### config.mk
export PLATFORM = asap7
export DESIGN_NAME = mont_encoder
export DESIGN_NICKNAME = d
export VERILOG_FILES = /design/src/rtl/mont_encoder_pkg.sv /design/src/rtl/mont_encoder_step.sv /design/src/rtl/mont_encoder.sv
export SDC_FILE = /design/constraint.sdc
export NUM_CORES = 2
export LEC_CHECK = 0
export ABC_AREA = 1
export BUFFER_PORTS_ARGS = -buffer_cell BUFx2_ASAP7_75t_R
export CORE_ASPECT_RATIO = 1.1
export CORE_MARGIN = 1.5
export CORE_UTILIZATION = 30
export CORNER = WC
export DETAILED_ROUTE_END_ITERATION = 10
export GPL_TIMING_DRIVEN = 0
export PLACE_DENSITY = 0.46
export SYNTH_ARGS = -nofsm -noshare
export SYNTH_HDL_FRONTEND = slang
export SYNTH_SLANG_ARGS = --single-unit
### constraint.sdc
# times in ps, capacitances in fF
create_clock -name i_clk -period 960 [get_ports i_clk]
set_input_delay 192 -clock i_clk [delete_from_list [all_inputs] [get_ports i_clk]]
set_output_delay 192 -clock i_clk [all_outputs]
set_load 0.5 [all_outputs]
### src/rtl/mont_encoder_pkg.sv
// Shared types and constants for the Montgomery-domain encoder.
// Used by mont_encoder and its modular-doubling datapath.
package mont_pkg;

    localparam int MONT_WIDTH = 256;

    typedef enum logic [1:0] {
        S_IDLE = 2'd0,
        S_CALC = 2'd1,
        S_DONE = 2'd2
    } state_t;

endpackage

### src/rtl/mont_encoder_step.sv
// One modular step: y = ({x,bit_in} >= n) ? {x,bit_in} - n : {x,bit_in}.
// Relies on x < n, so a single conditional subtract keeps y < n.
module mod_double_step #(
    parameter int WIDTH = 256
) (
    input  logic [WIDTH-1:0] x,
    input  logic             bit_in,
    input  logic [WIDTH-1:0] n_in,
    output logic [WIDTH-1:0] y
);

    logic [WIDTH:0] t;
    logic [WIDTH:0] n_ext;
    logic [WIDTH:0] y_full;
    logic           unused_msb;

    always_comb begin
        t      = {x, bit_in};
        n_ext  = {1'b0, n_in};
        y_full = (t >= n_ext) ? (t - n_ext) : t;
    end

    // With x < n the reduced value always fits in WIDTH bits.
    assign y          = y_full[WIDTH-1:0];
    assign unused_msb = y_full[WIDTH];

endmodule

### src/rtl/mont_encoder.sv
// Montgomery-domain encoder: o_result = (i_a * 2^SHIFTS) mod i_N, one doubling per clock.
// Optional MONT_ENC_REDUCE_EN: accept any i_a by first reducing it MSB-first through the same step.
module mont_encoder
    import mont_pkg::*;
#(
    parameter int WIDTH  = MONT_WIDTH,
    parameter int SHIFTS = 256
) (
    input  logic             i_clk,
    input  logic             i_rst,
    input  logic             i_start,
    input  logic [WIDTH-1:0] i_N,
    input  logic [WIDTH-1:0] i_a,
    output logic             o_busy,
    output logic [WIDTH-1:0] o_result,
    output logic             o_finished
);

    localparam int CW = $clog2(WIDTH + SHIFTS + 1);
`ifdef MONT_ENC_REDUCE_EN
    localparam int LAST = WIDTH + SHIFTS - 1;
`else
    localparam int LAST = SHIFTS - 1;
`endif

    state_t           state_q, state_d;
    logic [CW-1:0]    cnt_q, cnt_d;
    logic [WIDTH-1:0] x_q, x_d;
    logic [WIDTH-1:0] n_q, n_d;
    logic [WIDTH-1:0] result_q, result_d;
    logic             finished_q, finished_d;
    logic [WIDTH-1:0] step_y;
    logic             step_bit;

`ifdef MONT_ENC_REDUCE_EN
    logic [WIDTH-1:0] a_q, a_d;

    // Operand bits feed in MSB-first; once shifted out, zeros turn the step into a pure doubling.
    assign step_bit = a_q[WIDTH-1];
`else
    logic [WIDTH-1:0] pre_x;

    assign step_bit = 1'b0;
    assign pre_x    = (i_a >= i_N) ? (i_a - i_N) : i_a;
`endif

    mod_double_step #(
        .WIDTH (WIDTH)
    ) u_step (
        .x      (x_q),
        .bit_in (step_bit),
        .n_in   (n_q),
        .y      (step_y)
    );

    always_comb begin
        state_d    = state_q;
        cnt_d      = cnt_q;
        x_d        = x_q;
        n_d        = n_q;
        result_d   = result_q;
        finished_d = 1'b0;
`ifdef MONT_ENC_REDUCE_EN
        a_d        = a_q;
`endif
        case (state_q)
            S_IDLE: begin
                if (i_start) begin
                    state_d = S_CALC;
                    n_d     = i_N;
                    cnt_d   = '0;
`ifdef MONT_ENC_REDUCE_EN
                    x_d     = '0;
                    a_d     = i_a;
`else
                    x_d     = pre_x;
`endif
                end
            end
            S_CALC: begin
                if (n_q == '0) begin
                    state_d    = S_DONE;
                    result_d   = '0;
                    finished_d = 1'b1;
                end else begin
                    x_d   = step_y;
                    cnt_d = cnt_q + CW'(1);
`ifdef MONT_ENC_REDUCE_EN
                    a_d   = a_q << 1;
`endif
                    if (cnt_q == CW'(LAST)) begin
                        state_d    = S_DONE;
                        result_d   = step_y;
                        finished_d = 1'b1;
                    end
                end
            end
            S_DONE:  state_d = S_IDLE;
            default: state_d = S_IDLE;
        endcase
    end

    always_ff @(posedge i_clk) begin
        if (i_rst) begin
            state_q    <= S_IDLE;
            cnt_q      <= '0;
            x_q        <= '0;
            n_q        <= '0;
            result_q   <= '0;
            finished_q <= 1'b0;
`ifdef MONT_ENC_REDUCE_EN
            a_q        <= '0;
`endif
        end else begin
            state_q    <= state_d;
            cnt_q      <= cnt_d;
            x_q        <= x_d;
            n_q        <= n_d;
            result_q   <= result_d;
            finished_q <= finished_d;
`ifdef MONT_ENC_REDUCE_EN
            a_q        <= a_d;
`endif
        end
    end

    assign o_busy     = (state_q != S_IDLE);
    assign o_result   = result_q;
    assign o_finished = finished_q;

endmodule

==> metrics.yaml <==
die_y_um: 83.6
synthArstFlopShare_pct: 0
critPathKind: "in -> reg"
synth_cells: 17302
via_per_inst: 8.82
grt_pass1_wl_mm: 122
layout_common_cells: "3085 x INVx1, 2702 x AOI21x1, 2332 x OAI21x1"
ios: 773
worstPathArrival_ps: 1109
tightest_slew_ps: 266
synthFlopType: "DFFHQNx1"
violations: "setup timing"
ys_seq_elements: 781
status: "finished, violations left"
final-setup-viol-count: 52
htree_num_levels: 2
coreArea_um2: 5870
route.detailed.drc: 0
drive_above_1_share_pct: 22.1
powerDensity_nw_per_um2: 3400
final_common_cell: "INVx1"
grt_overflow: 0
worstSetupEndpointType: "flop"
grt_max_degree: 22
seqCellArea_um2: 228
synth.distinct_cells: 37
dp_hpwl_mm: 91.2
cts_buffer_depth: 3
holdBufCountCts: 0
final_nets: 18807
startpoint: "i_a[121]"
area_growth_pct: 7.40
path_depth: 17
io_buffers: 768
nFillCells: 31207
dr.first_iter.drc_count: 2412
place.gp.congestion: 0.767
ir_worst_vdd_mv: 2.01
r2r-start: "n_q[231]"
p_leak_nw: 21000
ant_nets: 0
rr_worst_depth: 12
clk_pin_slew_ps: 22
whs_ps: 96.3
multi_input_area_um2: 1370
cap_violations: 0
avgSynthCellArea_um2: 0.102
required_ps: 1081
grt_pass1_vias: 134016
worstHoldPathCells: 2
total_power_mw: 6.46
dieArea_um2: 6370
yosysSeqAreaShare_pct: 12.9
cp_cell_sequence: "BUFx2 > XOR2x2 > INVx1 > NAND2x2 > NOR2x1 > AND2x2 > AND2x2 > AND2x2 > NAND2x1 > AOI21x1 > NOR2x1 > OAI21x1 > BUFx3 > BUFx4f > OAI21x1 > AOI21x1 > AOI21x1"
skew_ps: 19.5
final-max-slew-violation-count: 0
max_freq_mhz: 1010
fin_ws_ps: -28.6
fin_util_pct: 32.4
hold-path-endpoint: "n_q[8]"
crit_fanout: 10
start_util_pct: 30.1
synth_area_um2: 1770
min_path_type: "in -> reg"
cts_root_buf: "BUFx16f"
clkSinkCount: 781
cts_inserted_buffers: 51
hold_viol: 0
syn-num-nets: 17819
slowest_delay_ps: 89
drt-total-wl_mm: 99.6
cts_tree: "done"
drt_first_pass_iters: 6
track_usage_pct: 17.9
critPathTopFamily: "simple AND/OR/NAND/NOR gates"
critPathSlowestCell: "BUFx3"
clock_latency_ps: 144
rr_endpoint: "x_q[22]"
crit_buf_inv: 4
final.min_clock_period_ps: 989
regToRegSetupSlack_ps: -10
yosysWarnings: 1
num_rows: 297
hold_path_startpoint: "i_N[8]"
die_w_um: 76.2
slew_headroom_pct: 17.0
diodes: 0
start_kind: "input pin"
num_vias: 169551
timing.final.crit_share_pct: 103
wl_per_cell_um: 5.18
rsz0062_at_grt: "yes"
area by class of cell:
class	instances	area share, %
plain buffers	537	2.31
clock buffers	75	1.37
clock inverters	19	0.197
inverters	3108	7.17
multi-input cells	12876	71.9
flip-flops and latches	781	12.0
well taps	893	1.37
repair buffers	935	3.65
sequential cells by signal, summed over array words and instances, names as in the netlist:
signal and cells:
x_q 256, state_q 2, o_result 256, cnt_q 10, o_finished 1, n_q 256
layer usage:
layer / vias to the layer above / track usage (%) / routed length, µm
M2: 95983 / 38.2 / 34100
M6: 62 / 0.195 / 125
M4: 2102 / 9.04 / 14900
M1: 57203 / - / -
M5: 121 / 8.20 / 7610
M3: 14080 / 32.2 / 42300
M7: - / 0.775 / 511
through the flow:
step / instance area, µm² / cells / TNS, ps / setup slack [ps]
6_report: 1900 / 19224 / -548 / -28.6
5_1_grt: 1900 / 19224 / -18.9 / -4.72
4_1_cts: 1890 / 19128 / -9.77 / -9.77
3_5_place_dp: 1850 / 18963 / -63760 / -330
3_3_place_gp: 1850 / 18963 / -63412 / -328
2_1_floorplan: 1770 / 17302 / 0 / 128
logic make-up after synthesis:
logic type / share of synthesized area [%]
and+or+nand+nor: 30.3
xor gates and xnor gates: 7.24
adders and majority gates: 0.401
DFF: 12.9
buffers and inverters: 10.1
AOI/OAI and AO/OA: 39.1
report_power, final:
part | total (mW) | internal [mW] | switching [mW] | leakage, nW
sequential | 1.00 | 0.873 | 0.125 | 2120
combinational | 4.64 | 1.46 | 3.16 | 18200
clock | 0.817 | 0.490 | 0.327 | 621
worst max-delay path by stage:
stage | endpoint | slack [ps]
2_1_floorplan | x_q[198] | 128
3_3_place_gp | x_q[216] | -328
3_5_place_dp | x_q[216] | -330
4_1_cts | x_q[197] | -10
5_1_grt | x_q[197] | -5
6_report | x_q[152] | -29
cell usage after synthesis, drive strengths merged, types with 3 or more instances:
master,instances,share of area (%)
AND2,821,4.1
AND3,93,0.46
AND4,164,0.95
AND5,6,0.040
AO21,385,1.9
AOI21,2702,18
AOI211,7,0.069
AOI22,7,0.058
BUF,537,2.4
DFFHQN,781,13
INV,3108,7.7
MAJ,51,0.38
NAND2,2274,11
NAND3,160,1.4
NOR2,2233,11
NOR3,60,0.54
OA21,653,3.8
OA211,22,0.14
OAI21,2332,15
OR2,29,0.14
OR3,69,0.34
OR4,3,0.017
XNOR2,275,2.5
XOR2,524,4.7
timing repair:
action,4_1_cts,5_1_grt
resized for setup,96,93
setup buffers,71,96
pin swaps,25,44
endpoints found under the setup margin,512,308
Note: power is estimated with default switching activity, not from simulation.
